$ cat config.mk
export PLATFORM = ihp-sg13g2
export DESIGN_NAME = trace_buffer
export DESIGN_NICKNAME = d
export VERILOG_FILES = /design/src/rtl/trace_buffer.sv
export SDC_FILE = /design/constraint.sdc
export NUM_CORES = 1
export LEC_CHECK = 0
export CORE_MARGIN = 20
export CORE_UTILIZATION = 35
export DETAILED_ROUTE_END_ITERATION = 10
export DONT_BUFFER_PORTS = 1
export PLACE_DENSITY = 0.59
export RECOVER_POWER = 50
export SYNTH_ARGS = -nofsm -noshare
export SYNTH_HDL_FRONTEND = slang
export SYNTH_SLANG_ARGS = --single-unit
$ cat constraint.sdc
create_clock -name clk_i -period 1.5 [get_ports clk_i]
set_clock_uncertainty 0.15 [all_clocks]
set_input_delay 0.075 -clock clk_i [delete_from_list [all_inputs] [get_ports clk_i]]
set_output_delay 0.075 -clock clk_i [all_outputs]
set_load 0.005 [all_outputs]
$ cat src/rtl/trace_buffer.sv
// Instruction trace buffer: captures {PC, instruction} pairs into a circular
// store under wrap, stop-on-full or trigger modes, then drains oldest-first.
module trace_buffer #(
   parameter int unsigned DW       = 32,
   parameter int unsigned DEPTH    = 16,
   parameter int unsigned POST_CNT = 4,
   parameter int unsigned CW       = $clog2(DEPTH) + 1
) (
   input  logic          clk_i,
   input  logic          rst_ni,
   input  logic          arm_i,
   input  logic          stop_i,
   input  logic [1:0]    mode_i,
   input  logic [DW-1:0] trig_pc_i,
   input  logic          cap_valid_i,
   input  logic [DW-1:0] cap_pc_i,
   input  logic [DW-1:0] cap_instr_i,
   input  logic          rd_ready_i,
   output logic          rd_valid_o,
   output logic [DW-1:0] rd_pc_o,
   output logic [DW-1:0] rd_instr_o,
   output logic [CW-1:0] count_o,
   output logic [1:0]    state_o,
   output logic          overflow_o
);

   localparam int unsigned AW = $clog2(DEPTH);

   typedef enum logic [1:0] {
      S_IDLE    = 2'b00,
      S_CAPTURE = 2'b01,
      S_POST    = 2'b10,
      S_DONE    = 2'b11
   } state_t;

   localparam logic [1:0] MODE_WRAP = 2'b00;
   localparam logic [1:0] MODE_STOP = 2'b01;
   localparam logic [1:0] MODE_TRIG = 2'b10;

   state_t           state;
   logic [1:0]       mode;
   logic [AW-1:0]    wr_ptr;
   logic [AW-1:0]    rd_ptr;
   logic [AW-1:0]    post_cnt;
   logic [CW-1:0]    count;
   logic             overflow;
   logic [2*DW-1:0]  mem [DEPTH];

   logic             full;
   logic             wr_en;
   logic             pop;
   logic             trig_hit;
   logic [2*DW-1:0]  rd_word;

   // Write/pop qualifiers; arm takes priority over any capture or pop.
   always_comb begin
      full     = (count == CW'(DEPTH));
      wr_en    = !arm_i && cap_valid_i && ((state == S_CAPTURE) || (state == S_POST));
      pop      = !arm_i && rd_valid_o && rd_ready_i;
      trig_hit = (mode == MODE_TRIG) && (cap_pc_i == trig_pc_i);
   end

   // Read port presents the oldest entry with no added latency, zero when empty.
   always_comb begin
      rd_valid_o = (state == S_DONE) && (count != '0);
      rd_word    = mem[rd_ptr];
      rd_pc_o    = rd_valid_o ? rd_word[2*DW-1:DW] : '0;
      rd_instr_o = rd_valid_o ? rd_word[DW-1:0]    : '0;
   end

   // Storage array, deliberately not reset.
   always_ff @(posedge clk_i) begin
      if (wr_en) begin
         mem[wr_ptr] <= {cap_pc_i, cap_instr_i};
      end
   end

   // Control FSM with pointers, occupancy, post-trigger counter and sticky overflow.
   always_ff @(posedge clk_i or negedge rst_ni) begin
      if (!rst_ni) begin
         state    <= S_IDLE;
         mode     <= MODE_WRAP;
         wr_ptr   <= '0;
         rd_ptr   <= '0;
         post_cnt <= '0;
         count    <= '0;
         overflow <= 1'b0;
      end else if (arm_i) begin
         state    <= S_CAPTURE;
         mode     <= (mode_i == 2'b11) ? MODE_STOP : mode_i;
         wr_ptr   <= '0;
         rd_ptr   <= '0;
         post_cnt <= '0;
         count    <= '0;
         overflow <= 1'b0;
      end else begin
         if (wr_en) begin
            wr_ptr <= wr_ptr + AW'(1);
            if (full) begin
               rd_ptr   <= rd_ptr + AW'(1);
               overflow <= 1'b1;
            end else begin
               count <= count + CW'(1);
            end
         end
         if (pop) begin
            rd_ptr <= rd_ptr + AW'(1);
            count  <= count - CW'(1);
         end
         case (state)
            S_CAPTURE: begin
               if (stop_i) begin
                  state <= S_DONE;
               end else if (wr_en) begin
                  if ((mode == MODE_STOP) && (count == CW'(DEPTH - 1))) begin
                     state <= S_DONE;
                  end else if (trig_hit) begin
                     post_cnt <= AW'(POST_CNT);
                     state    <= (POST_CNT == 0) ? S_DONE : S_POST;
                  end
               end
            end
            S_POST: begin
               if (wr_en) begin
                  post_cnt <= post_cnt - AW'(1);
                  if (post_cnt == AW'(1)) begin
                     state <= S_DONE;
                  end
               end
               if (stop_i) begin
                  state <= S_DONE;
               end
            end
            default: ;
         endcase
      end
   end

   assign count_o    = count;
   assign state_o    = state;
   assign overflow_o = overflow;

endmodule

After elaboration in Yosys (flattened, before gate mapping)
Memories as Yosys holds them, arrays and structs flattened.
Cells that the tools add are included.
- register bits: 22
- bits in writable memories: 1024
- input bits: 104
- output and inout port bits: 73
- logic and storage cells: 87
- memories kept: 1
- memory list (memory ; words ; bits a word ; read ports ; clocked after memory_dff ; wr ports ; line ; source):
    mem ; 16 ; 64 ; 1 ; 0 ; 1 ; 47 ; logic [2*DW-1:0] mem [DEPTH];
- add/sub/neg operators: 5
- equal/unequal tests: 20
- multiplexer cells: 34
- reduce and logical (&&, ||, !) cells: 20
- operators with widths (operator ; count):
    2-to-1 mux 32 bit ; 2
    2-to-1 mux 4 bit ; 12
    equality test 32 bit ; 1
    2-to-1 mux 5 bit ; 4
    2-to-1 mux 2 bit ; 9
    != test 3 bit, second input constant ; 5
    nonzero test 3 bit ; 3
    adder 4 x 1 -> 4 bit, second input constant ; 2
    equality test 2 bit, second input constant ; 4
    != test 4 bit, second input constant ; 2
    case mux 4 bit (2 select lines) ; 1
    logical AND 1 bit ; 7
    AND reduction 2 bit ; 3
    AND reduction 6 bit ; 1
    adder 5 x 1 -> 5 bit, second input constant ; 1
    equality test 5 x 4 -> 1 bit, second input constant ; 1
    equality test 5 bit, second input constant ; 1
    2-to-1 mux 1 bit ; 5
    != test 5 x 4 -> 1 bit, second input constant ; 1
    AND reduction 5 bit ; 1
    nonzero test 5 bit ; 1
    subtractor 5 x 1 -> 5 bit, second input constant ; 1
    equality test 2 x 1 -> 1 bit, second input constant ; 2
    equality test 4 x 1 -> 1 bit, second input constant ; 1
    other kinds (7) ; 8

Logic depth before layout (Yosys ltp)
Gate-level depths: netlist of the first run.
- word-level depth: 8
- depth in mapped cells: 11

Worst setup path before layout of the first run
No wires, ideal clock.
- path kind: reg-to-reg
- from: register state[1], in the netlist state_o[1]
- to: memory mem[2][13] (netlist bit)
- setup time: 0.118 ns
- data arrival time: 1.341 ns
- path slack: -0.109 ns
- stages on the path, launching flop included: 12
- period minus slack after synthesis: 1.609 ns
- cell sequence: dfrbpq_1 buf_8 xor2_1 and2_1 buf_8 nand4_1 buf_4 or3_1 buf_4 buf_16 buf_16 mux2_1
- longest elaborated chain between the ends: 5
- elaborated cells on any way between the ends: 6
- classes of those cells: 2 x eq/ne; 2 x mux; 2 x reduce/logical
- RTL lines (what ; line ; source):
    from (decl) ; 40 ; state_t state;
    from (signal assigned) ; 119 ; state <= (POST_CNT == 0) ? S_DONE : S_POST;
    equality test 2 x 1 -> 1 bit / equality test 2 bit (equally long branches) ; 58 ; wr_en = !arm_i && cap_valid_i && ((state == S_CAPTURE) || (state == S_POST));
    logical OR 1 bit (*) ; 58 ;
    logical AND 1 bit (*) ; 58 ;
    2-to-1 mux 1 bit (*) ; 73 ; if (wr_en) begin
    2-to-1 mux 1 bit (not written as such) (*) ; 74 ; mem[wr_ptr] <= {cap_pc_i, cap_instr_i};
    to (decl) ; 47 ;
Mark *: on every way between the ends. The rest lies on a longest branch, timed or not.

Final worst setup path of the first run
- from: input port arm_i
- to: memory mem[5][58] (netlist bit)
- longest elaborated chain between the ends: 5
- RTL lines (what ; line ; source):
    from (decl) ; 11 ; input logic arm_i,
    zero test 1 bit ; 58 ;
    logical AND 1 bit (2 in a row) ; 58 ;
    2-to-1 mux 1 bit ; 73 ;
    2-to-1 mux 1 bit (not written as such) ; 74 ;
No other way between the ends.

==> run metrics, run 1 <==
Via-to-Cell Ratio 5.842; buffer levels on the longest clock path 4; aggregate negative setup slack -393.70 ns; total of warnings raised by yosys 1; max-capacitance violation count 0; TritonCTS Buffers 180; floorplan row count 133; RSZ-0062 raised after global routing yes; number of instances in the synthesized netlist 3241; CTS clock-pin slew for the worst setup and hold paths 0.02 ns; end point of the critical path mem[5][58]$_DFFE_PP_; Final ANT Viol Nets 0; Pre-antenna DRT Iters 4; largest net degree at the start of global routing 28; min-delay worst type in2reg; aggregate global routing overflow 0; worst-case setup margin in the final layout -0.5556 ns; worst-margin pin slew 0.4341 ns; Fillers 13576; number of nets in the finished design 5084; Synth-to-Final Area Change 32.90%; antenna violations before repair 7; most common library cell in the layout ignoring fill and taps mux2_1; static power due to leakage 9574 nW; WL per Instance 38.01 um; sort of element at the start of the critical path input port; latest clock arrival within the worst-skew pair 0.42 ns; CTS tree done; cell family with the largest share of critical-path delay buffers and inverters; via count 29112; Max-Slew Margin vs Limit 82.69%; global-route wire length before repair 265.3 mm; total area of multi-input combinational cells 0.03439 mm^2; slack of the worst reg-to-reg path -0.25 ns; logic depth of the worst path, buffers included 13; number of global-route vias before repair 31547; count of endpoints failing hold in the final timing report 0; Seq cells post-synth 1046; Most common cell on crit path buf_2; wire length reported by the detailed router 189.4 mm; sum of internal, switching and leakage power 73.59 mW; number of tap instances 0; share of post-route cells with drive strength above 1 17.34%; share of the clock period used by the worst path 137.0%; vertical die dimension 546.9 um; floorplan die area 0.2990 mm^2; Remaining DRCs 0; status finished with violations; overall global routing resource usage 7.839%; timing-limited maximum frequency 486.5 MHz; number of H-tree levels 5; cell count of the worst reg-to-reg path 9; PortBufs 0; maximum net fanout on the critical path 8; count of unique library cells instantiated by Yosys 36; Critical R2R Launch state_o[0]$_DFFE_PN0P_; cell type of the slowest stage on the worst timing path dlygate4sd3_1; R2R Path End mem[5][58]$_DFFE_PP_; pins over their fanout limit 1; number of cells on the worst hold path 2; number of buffer and inverter instances along the worst setup path 8; max incr delay on CP 0.48 ns; crit-path cells dlygate4sd2_1, dlygate4sd3_1, buf_2, buf_1, inv_1, nand3_1, nor2_2, nand2_2, buf_2, nor2_2, buf_8, buf_2, mux2_1; Arr. time, crit path 2.20 ns; HPWL Detailed 130.7 mm; total standard cell area after synthesis 0.08991 mm^2; number of top-level design ports 177; clock sink count 1046; Setup crit start arm_i; Syn Area/Cell 27.74 um^2; Pwr per Cell Area 615.9 mW/mm^2; sequential cell area fraction in the yosys report 56.99%; shortest clock period the worst path allows after layout 2.056 ns; initial standard-cell utilization of the core 35.32%; storage element area 0.05126 mm^2; peak supply drop 0.02143 V; root buffer selected by CTS buf_16; start-to-end type of the worst setup path in2reg; final estimated routing congestion in global placement 0.4856; endpoint kind of the worst setup timing path register; core region area 0.2546 mm^2; required time of the critical path 1.65 ns; pins over their slew limit 0; # setup viols final 1102; violated checks fanout limit, setup timing; horizontal die dimension 546.9 um; commonest cells after routing, fill and taps aside 1095 x mux2_1, 1039 x dfrbpq_1, 1024 x tiehi, 363 x buf_16, 278 x buf_1; 1st-iter DRT viols 906
-- metrics by stage --
stage	utilization (%)	cells	hold slack (ns)	area, um^2	setup slack (ns)
2_1_floorplan	-	4264	0.005856	97710	-0.07845
3_3_place_gp	39.79	4420	-0.005716	101300	-0.4574
3_5_place_dp	39.79	4420	-0.004299	101300	-0.4398
4_1_cts	45.56	4767	0.007835	116000	-0.5303
5_1_grt	46.94	4983	0.001934	119500	-0.6467
6_report	46.94	4983	0.05214	119500	-0.5556
-- flip-flops by register name, indices dropped and copies added (netlist names) --
register and cells:
post_cnt 4, count_o 5, rd_ptr 4, wr_ptr 4, mem 1024, mode 2, state_o 2, overflow_o 1
-- synth_stat cells --
cell      count  area share [%]
tiehi         1          0.0081
or3_1         4           0.057
buf_1       212             1.7
and3_1        2           0.028
a22oi_1      24            0.29
mux2_1     1095              22
nand2_1      42            0.34
nand2b_1     10            0.10
nor2b_1      26            0.26
or2_1         7           0.071
and4_1        2           0.032
xnor2_1       4           0.065
nand3b_1      2           0.028
xor2_1       39            0.63
inv_1        11           0.067
buf_16       14            0.71
nand4_1       7           0.085
a21oi_1      87            0.88
nor2_2       10            0.12
o21ai_1      58            0.59
nor2_1       43            0.35
nand3_1       8           0.081
nor4_2        1           0.024
a21o_1        5           0.071
and2_1       39            0.39
nor3_2        2           0.036
mux4_1      247              10
dfrbpq_1   1046              57
buf_4        27            0.44
buf_2        43            0.43
buf_8        79             2.1
or4_1         2           0.032
nand2_2       2           0.024
nor3_1       30            0.30
a221oi_1      2           0.032
nor4_1        8           0.097
-- logic make-up after synthesis --
family	synth area share [%]
other	0.008072
muxes	32.56
xor gates and xnor gates	0.6942
DFF	56.99
buffers and inverters	5.426
AOI/OAI and AO/OA	1.855
and+or+nand+nor	2.462
-- power breakdown --
part           switching (mW)  internal, mW
Sequential              0.625          40.3
Combinational            2.53          3.49
Clock                    8.91          17.8
Total                    12.1          61.5
-- worst register-to-register path, delay by kind of cell, from the launching register on --
kind	cells	stage delay, ns
XOR/XNOR	1	0.21
flip-flops	1	0.20
multiplexers	1	0.17
buffers and inverters	3	0.40
AND/OR/NAND/NOR	4	0.51
-- per-layer routing --
metal	up-vias	track usage (%)	wire length, um
Metal4	16	0	1044
Metal3	175	13.47	88740
Metal5	-	0	108
Metal1	15462	-	-
Metal2	13459	18.27	99500
-- final cells by class --
cell class	instances	share of cell area [%]
diodes	1	0.004555
clock inverters	1	0.006074
multi-input cells	1808	28.78
inverters	11	0.05466
tie cells	1024	6.219
flip-flops and latches	1046	42.89
repair buffers	909	15.10
clock buffers	183	6.947
-- how the worst min path moves through the flow --
stage	startpoint	endpoint	slack, ns
finish	cap_pc_i[19]	mem[6][51]$_DFFE_PP_	0.05
detailed placement	arm_i	overflow_o$_DFFE_PN0P_	-0.004
CTS	trig_pc_i[0]	post_cnt[2]$_DFFE_PN0P_	0.008
global placement	arm_i	overflow_o$_DFFE_PN0P_	-0.006
floorplan	mode_i[0]	mode[1]$_DFFE_PN0P_	0.006
global route	cap_pc_i[22]	mem[8][54]$_DFFE_PP_	0.002
-- timing repair --
item / in CTS / in global routing
hold endpoints to repair: 1068 / 29
gates resized for setup: 401 / 170
endpoints found under the setup margin: 981 / 1105
setup buffers: 83 / 54
hold buffers: 85 / 23
pin swaps: 119 / 95
No activity file was read; power rests on OpenSTA's default activity.
==> run 2: changes to the inputs <==
PLACE_DENSITY = unset   (was 0.59)
==> run metrics, run 2 (same netlist as run 1, synthesis figures left out) <==
timing-limited maximum frequency 525.3 MHz (was 486.5 MHz); max-capacitance violation count 0 (unchanged); worst-case setup margin in the final layout -0.4037 ns (was -0.5556 ns); global routing Metal4 resource utilization 0.05104% (was 0%); cell count of the worst reg-to-reg path 12 (was 9); most common library cell in the layout ignoring fill and taps mux2_1 (unchanged); floorplan row count 133 (unchanged); clock sink count 1046 (unchanged); Clock Power Share 36.1% (was 36.2%); grt Metal3 use 12.90% (was 13.47%); aggregate negative setup slack -188.17 ns (was -393.70 ns); number of nets in the finished design 5021 (was 5084); via count 28967 (was 29112); Remaining DRCs 0 (unchanged); antenna violations before repair 7 (unchanged); wire length reported by the detailed router 184.2 mm (was 189.4 mm); maximum net fanout on the critical path 8 (unchanged); required time of the critical path 1.27 ns (was 1.65 ns); number of cells on the worst hold path 3 (was 2); core region area 0.2546 mm^2 (unchanged); vertical die dimension 546.9 um (unchanged); number of global-route vias before repair 31375 (was 31547); min-delay worst type in2reg (unchanged); RSZ-0062 raised after global routing yes (unchanged); number of flip-flops under the largest register name 1024 (unchanged); Pre-antenna DRT Iters 5 (was 4); TritonCTS Buffers 180 (unchanged); final estimated routing congestion in global placement 0.4918 (was 0.4856); Final ANT Viol Nets 0 (unchanged); # setup viols final 1100 (was 1102); Global Route Metal2 Usage 17.85% (was 18.27%); number of antenna repair diodes 0 (was 1); total placed cells including tap cells 4382 (was 4420); Hold Path Sink post_cnt[1]$_DFFE_PN0P_ (was mem[6][51]$_DFFE_PP_); register bank with the most flops mem (unchanged); Arr. time, crit path 1.68 ns (was 2.20 ns); share of the clock period used by the worst path 126.9% (was 137.0%); Fillers 13544 (was 13576); crit-path cells buf_16, buf_8, buf_8, buf_1, mux4_1, mux4_1, and2_1 (was dlygate4sd2_1, dlygate4sd3_1, buf_2, buf_1, inv_1, nand3_1, nor2_2, nand2_2, buf_2, nor2_2, buf_8, buf_2, mux2_1); largest net degree at the start of global routing 28 (unchanged); root buffer selected by CTS buf_16 (unchanged); global-route wire length before repair 258.8 mm (was 265.3 mm); Critical R2R Launch state_o[0]$_DFFE_PN0P_ (unchanged); HPWL Detailed 128.1 mm (was 130.7 mm); sum of internal, switching and leakage power 73.68 mW (was 73.59 mW); commonest cells after routing, fill and taps aside 1095 x mux2_1, 1040 x dfrbpq_1, 1024 x tiehi, 369 x buf_16, 257 x buf_1 (was 1095 x mux2_1, 1039 x dfrbpq_1, 1024 x tiehi, 363 x buf_16, 278 x buf_1); 1st-iter DRT viols 1078 (was 906); net switching power figure 12.08 mW (was 12.06 mW); horizontal die dimension 546.9 um (unchanged); max incr delay on CP 0.25 ns (was 0.48 ns); CTS tree done (unchanged); start-to-end type of the worst setup path reg2out (was in2reg); latest clock arrival within the worst-skew pair 0.42 ns (about the same); fraction of power spent switching nets 16.40% (was 16.39%); R2R Path End mem[6][46]$_DFFE_PP_ (was mem[5][58]$_DFFE_PP_); slack of the worst reg-to-reg path -0.23 ns (was -0.25 ns); Synth-to-Final Area Change 32.11% (was 32.90%); static power due to leakage 9622 nW (was 9574 nW); start point of the worst min-delay path arm_i (was cap_pc_i[19]); number of top-level design ports 177 (unchanged); number of H-tree levels 5 (unchanged); CTS clock-pin slew for the worst setup and hold paths 0.02 ns (about the same); floorplan die area 0.2990 mm^2 (unchanged); cell type of the slowest stage on the worst timing path mux4_1 (was dlygate4sd3_1); Util after Layout 46.66% (was 46.94%); hold_ws 0.04724 ns (was 0.05214 ns); aggregate global routing overflow 0 (unchanged); final non-filler cell total 4920 (was 4983); violated checks fanout limit, setup timing (unchanged); buffer levels on the longest clock path 4 (unchanged); number of tap instances 0 (unchanged); overall global routing resource usage 7.594% (was 7.839%); busiest layer in global routing Metal2 (unchanged); pins over their fanout limit 1 (unchanged); pins over their slew limit 0 (unchanged); count of endpoints failing hold in the final timing report 0 (unchanged); Via-to-Cell Ratio 5.888 (was 5.842); worst-margin pin slew 0.2723 ns (was 0.4341 ns); Pwr per Cell Area 620.2 mW/mm^2 (was 615.9 mW/mm^2); register share of total power 55.5% (was 55.6%); peak supply drop 0.06389 V (was 0.02143 V); endpoint kind of the worst setup timing path output port (was register); shortest clock period the worst path allows after layout 1.904 ns (was 2.056 ns); share of post-route cells with drive strength above 1 16.30% (was 17.34%); WL per Instance 37.44 um (was 38.01 um); initial standard-cell utilization of the core 35.32% (unchanged); sort of element at the start of the critical path register (was input port); Internal 61.58 mW (was 61.52 mW); PortBufs 0 (unchanged); status finished with violations (unchanged); Combinational Power Share 8.4% (was 8.2%); Max-Slew Margin vs Limit 89.14% (was 82.69%)
-- run 2: changes by cell type in the layout (fill, tap and decap cells not counted), moves of 5 or more --
cell    before  now
and2_1       8   19
buf_16     363  369
buf_1      278  257
nor3_2      24   19
buf_2      104   95
and2_2      31   20
buf_8      186  178
buf_4       53   27
nor3_1       8   13
-- run 2: worst max path at each step --
stage,start,endpoint,slack [ns],cells after the start
2_1_floorplan,state_o[0]$_DFFE_PN0P_,mem[3][13]$_DFFE_PP_,-0.08,11
6_report,rd_ptr[2]$_DFFE_PN0P_,rd_pc_o[13],-0.40,7
5_1_grt,rd_ptr[2]$_DFFE_PN0P_,rd_instr_o[1],-0.58,10
3_5_place_dp,state_o[0]$_DFFE_PN0P_,rd_pc_o[19],-0.16,11
3_3_place_gp,state_o[0]$_DFFE_PN0P_,rd_pc_o[18],-0.20,11
4_1_cts,rd_ptr[2]$_DFFE_PN0P_,rd_pc_o[6],-0.49,10
-- run 2: stage by stage --
stage / setup slack [ns] / area (um^2)
3_3_place_gp: -0.2049 / 101200
6_report: -0.4037 / 118800
3_5_place_dp: -0.1636 / 101200
4_1_cts: -0.4941 / 114300
5_1_grt: -0.5822 / 118800
2_1_floorplan: -0.07845 / 97710
-- run 2: what timing repair did --
item,CTS,global route
hold buffers,89,14
endpoints found under the hold margin,1068,14
setup endpoints to repair,1020,1100
setup buffers,58,59
gates resized for setup,249,262
pin swaps,65,102
-- run 2: final cells by class --
type,instances,area (um^2),area share (%)
Timing Repair Buffer,846,17430,14.68
Sequential cell,1046,51250,43.15
Tie cell,1024,7432,6.256
Multi-Input combinational cell,1808,34280,28.86
Clock buffer,183,8301,6.988
Inverter,11,72.58,0.06110
Clock inverter,2,10.89,0.009164
-- run 2: power by group through the flow --
stage | registers, mW | logic [mW] | clock network [mW]
floorplan | 40.9 | 3.73 | 0
detailed placement | 41.2 | 4.97 | 0
finish | 40.9 | 6.16 | 26.6
global route | 41.0 | 6.68 | 27.9
CTS | 40.9 | 5.75 | 26.8
global placement | 41.2 | 4.94 | 0
-- run 2: routing by layer --
layer / vias to the layer above / routed length [um]
Metal5: - / 103
Metal4: 18 / 2030
Metal3: 269 / 84740
Metal2: 13384 / 97330
Metal1: 15296 / -
-- run 2: critical path, delay by kind of cell (launching register included) --
family | cells | cell delay, ns
flops | 1 | 0.23
mux | 2 | 0.48
buf+inv | 4 | 0.44
simple gates | 1 | 0.11
==> run 3: changes to the inputs <==
==> constraint.sdc (replaced) <==
create_clock -name clk_i -period 1.5 [get_ports clk_i]
set_clock_uncertainty 0.15 [all_clocks]
set_input_delay 0.3 -clock clk_i [delete_from_list [all_inputs] [get_ports clk_i]]
set_output_delay 0.3 -clock clk_i [all_outputs]
set_load 0.005 [all_outputs]
==> run metrics, run 3 (same netlist as run 1, synthesis figures left out) <==
status finished with violations (unchanged); violated checks fanout limit, setup timing (unchanged); maximum net fanout on the critical path 7 (was 8); endpoint kind of the worst setup timing path output port (unchanged); initial standard-cell utilization of the core 35.32% (unchanged); # setup viols final 1109 (was 1100); WL per Instance 37.54 um (was 37.44 um); shortest clock period the worst path allows after layout 2.121 ns (was 1.904 ns); Final ANT Viol Nets 0 (unchanged); total area of multi-input combinational cells 0.03423 mm^2 (was 0.03428 mm^2); most common library cell in the layout ignoring fill and taps mux2_1 (unchanged); share of post-route cells with drive strength above 1 16.38% (was 16.30%); placed instance area 0.1012 mm^2 (about the same); Arr. time, crit path 1.67 ns (was 1.68 ns); aggregate global routing overflow 0 (unchanged); number of top-level design ports 177 (unchanged); latest clock arrival within the worst-skew pair 0.42 ns (about the same); Via-to-Cell Ratio 5.908 (was 5.888); Most common cell on crit path buf_16; floorplan row count 133 (unchanged); TritonCTS Buffers 180 (unchanged); timing-limited maximum frequency 471.4 MHz (was 525.3 MHz); final estimated routing congestion in global placement 0.4887 (was 0.4918); buffer levels on the longest clock path 4 (unchanged); Remaining DRCs 0 (unchanged); root buffer selected by CTS buf_16 (unchanged); via count 29145 (was 28967); max-capacitance violation count 0 (unchanged); count of endpoints failing hold in the final timing report 0 (unchanged); cell count of the worst reg-to-reg path 12 (unchanged); Pre-antenna DRT Iters 5 (unchanged); crit-path cells buf_16, buf_16, buf_16, buf_16, buf_1, mux2_1, a22oi_1, nand2_2, a21oi_1, nor3_1, buf_2 (was buf_16, buf_8, buf_8, buf_1, mux4_1, mux4_1, and2_1); vertical die dimension 546.9 um (unchanged); Synth-to-Final Area Change 31.36% (was 32.11%); horizontal die dimension 546.9 um (unchanged); Util after Layout 46.39% (was 46.66%); 1st-iter DRT viols 1094 (was 1078); share of the clock period used by the worst path 141.4% (was 126.9%); PortBufs 0 (unchanged); max incr delay on CP 0.21 ns (was 0.25 ns); floorplan die area 0.2990 mm^2 (unchanged); Final Cell Area 0.1181 mm^2 (was 0.1188 mm^2); cell type of the slowest stage on the worst timing path dfrbpq_2 (was mux4_1); global-route wire length before repair 260.7 mm (was 258.8 mm); HPWL Detailed 129.1 mm (was 128.1 mm); number of buffer and inverter instances along the worst setup path 6 (was 4); core region area 0.2546 mm^2 (unchanged); pins over their fanout limit 1 (unchanged); static power due to leakage 9647 nW (was 9622 nW); clock sink count 1046 (unchanged); storage element area 0.05125 mm^2 (about the same); number of tap instances 0 (unchanged); number of H-tree levels 5 (unchanged); register bank with the most flops mem (unchanged); peak supply drop 0.01628 V (was 0.06389 V); number of cells on the worst hold path 4 (was 3); logic depth of the worst path, buffers included 11 (was 7); commonest cells after routing, fill and taps aside 1095 x mux2_1, 1041 x dfrbpq_1, 1024 x tiehi, 358 x buf_16, 277 x buf_1 (was 1095 x mux2_1, 1040 x dfrbpq_1, 1024 x tiehi, 369 x buf_16, 257 x buf_1); Fillers 13556 (was 13544); CTS tree done (unchanged); CTS clock-pin slew for the worst setup and hold paths 0.03 ns (was 0.02 ns); min-delay worst type in2reg (unchanged); number of nets in the finished design 5022 (was 5021); required time of the critical path 1.05 ns (was 1.27 ns); Pwr per Cell Area 621.1 mW/mm^2 (was 620.2 mW/mm^2); number of global-route vias before repair 31456 (was 31375); Max-Slew Margin vs Limit 87.14% (was 89.14%); pins over their slew limit 0 (unchanged); RSZ-0062 raised after global routing yes (unchanged); largest net degree at the start of global routing 23 (was 28); sort of element at the start of the critical path register (unchanged); number of flip-flops under the largest register name 1024 (unchanged); worst-margin pin slew 0.3225 ns (was 0.2723 ns); overall global routing resource usage 7.667% (was 7.594%); cell family with the largest share of critical-path delay buffers and inverters (was multiplexers); worst-case setup margin in the final layout -0.6215 ns (was -0.4037 ns); antenna violations before repair 4 (was 7); hold_ws 0.1118 ns (was 0.04724 ns); start-to-end type of the worst setup path reg2out (unchanged); wire length reported by the detailed router 185.2 mm (was 184.2 mm)
-- run 3: changes by cell type in the layout (fill, tap and decap cells not counted), moves of 10 or more --
cell	delta
antennanp	+13
buf_1	+20
buf_16	-11
buf_2	+19
buf_4	+10
dlygate4sd3_1	-30
-- run 3: path summary, 6_finish.rpt --
check	start	slack, ns	endpoint
setup / recovery	rd_ptr[2]$_DFFE_PN0P_	-0.62	rd_pc_o[24]
hold / removal	stop_i	0.11	post_cnt[0]$_DFFE_PN0P_
setup reg to reg	state_o[0]$_DFFE_PN0P_	-0.33	mem[3][4]$_DFFE_PP_
hold reg to reg	mem[7][57]$_DFFE_PP_	0.14	mem[7][57]$_DFFE_PP_
max in group asynchronous	rst_ni	-0.04	rd_ptr[1]$_DFFE_PN0P_
min in group asynchronous	rst_ni	0.38	rd_ptr[0]$_DFFE_PN0P_
-- run 3: layer usage --
| metal | wire length (um) | GRT usage (%) |
|---|---|---|
| Metal2 | 97100 | 17.81 |
| Metal3 | 86790 | 13.23 |
| Metal5 | 72 | 0 |
| Metal4 | 1240 | 0.001379 |
-- run 3: stage by stage --
stage               setup slack (ns)  setup TNS [ns]  cells  total power [mW]
floorplan                   -0.07845          -16.71   4264             44.68
global placement             -0.6564         -115.29   4396             46.00
CTS                          -0.7363         -193.88   4699             73.23
detailed placement           -0.6265         -125.09   4396             46.06
finish                       -0.6215         -216.53   4933             73.37
global route                 -0.8373         -323.61   4924             75.27
-- run 3: layout make-up --
type,instances,area share [%]
clock buffer,183,7.028
clock inverter,1,0.006144
antenna,13,0.05991
inverter,11,0.06298
timing repair buffer,847,14.18
tie,1024,6.292
multi-input combinational,1808,28.98
sequential,1046,43.39
-- run 3: timing repair --
item,4_1_cts,5_1_grt
setup endpoints to repair,992,1113
pin swaps,75,88
setup buffers,58,103
gates resized for setup,249,255
hold endpoints to repair,1067,0
hold buffers,72,0
-- run 3: power by group --
| group | internal, mW | switching (mW) |
|---|---|---|
| registers | 40.3 | 0.634 |
| clock network | 17.8 | 8.75 |
| logic | 3.45 | 2.50 |
| total | 61.5 | 11.9 |
-- run 3: worst min-delay path: stages --
cell      delay (ns)
nand3b_1        0.06
o21ai_1         0.10
a21oi_1         0.09
a21o_1          0.06
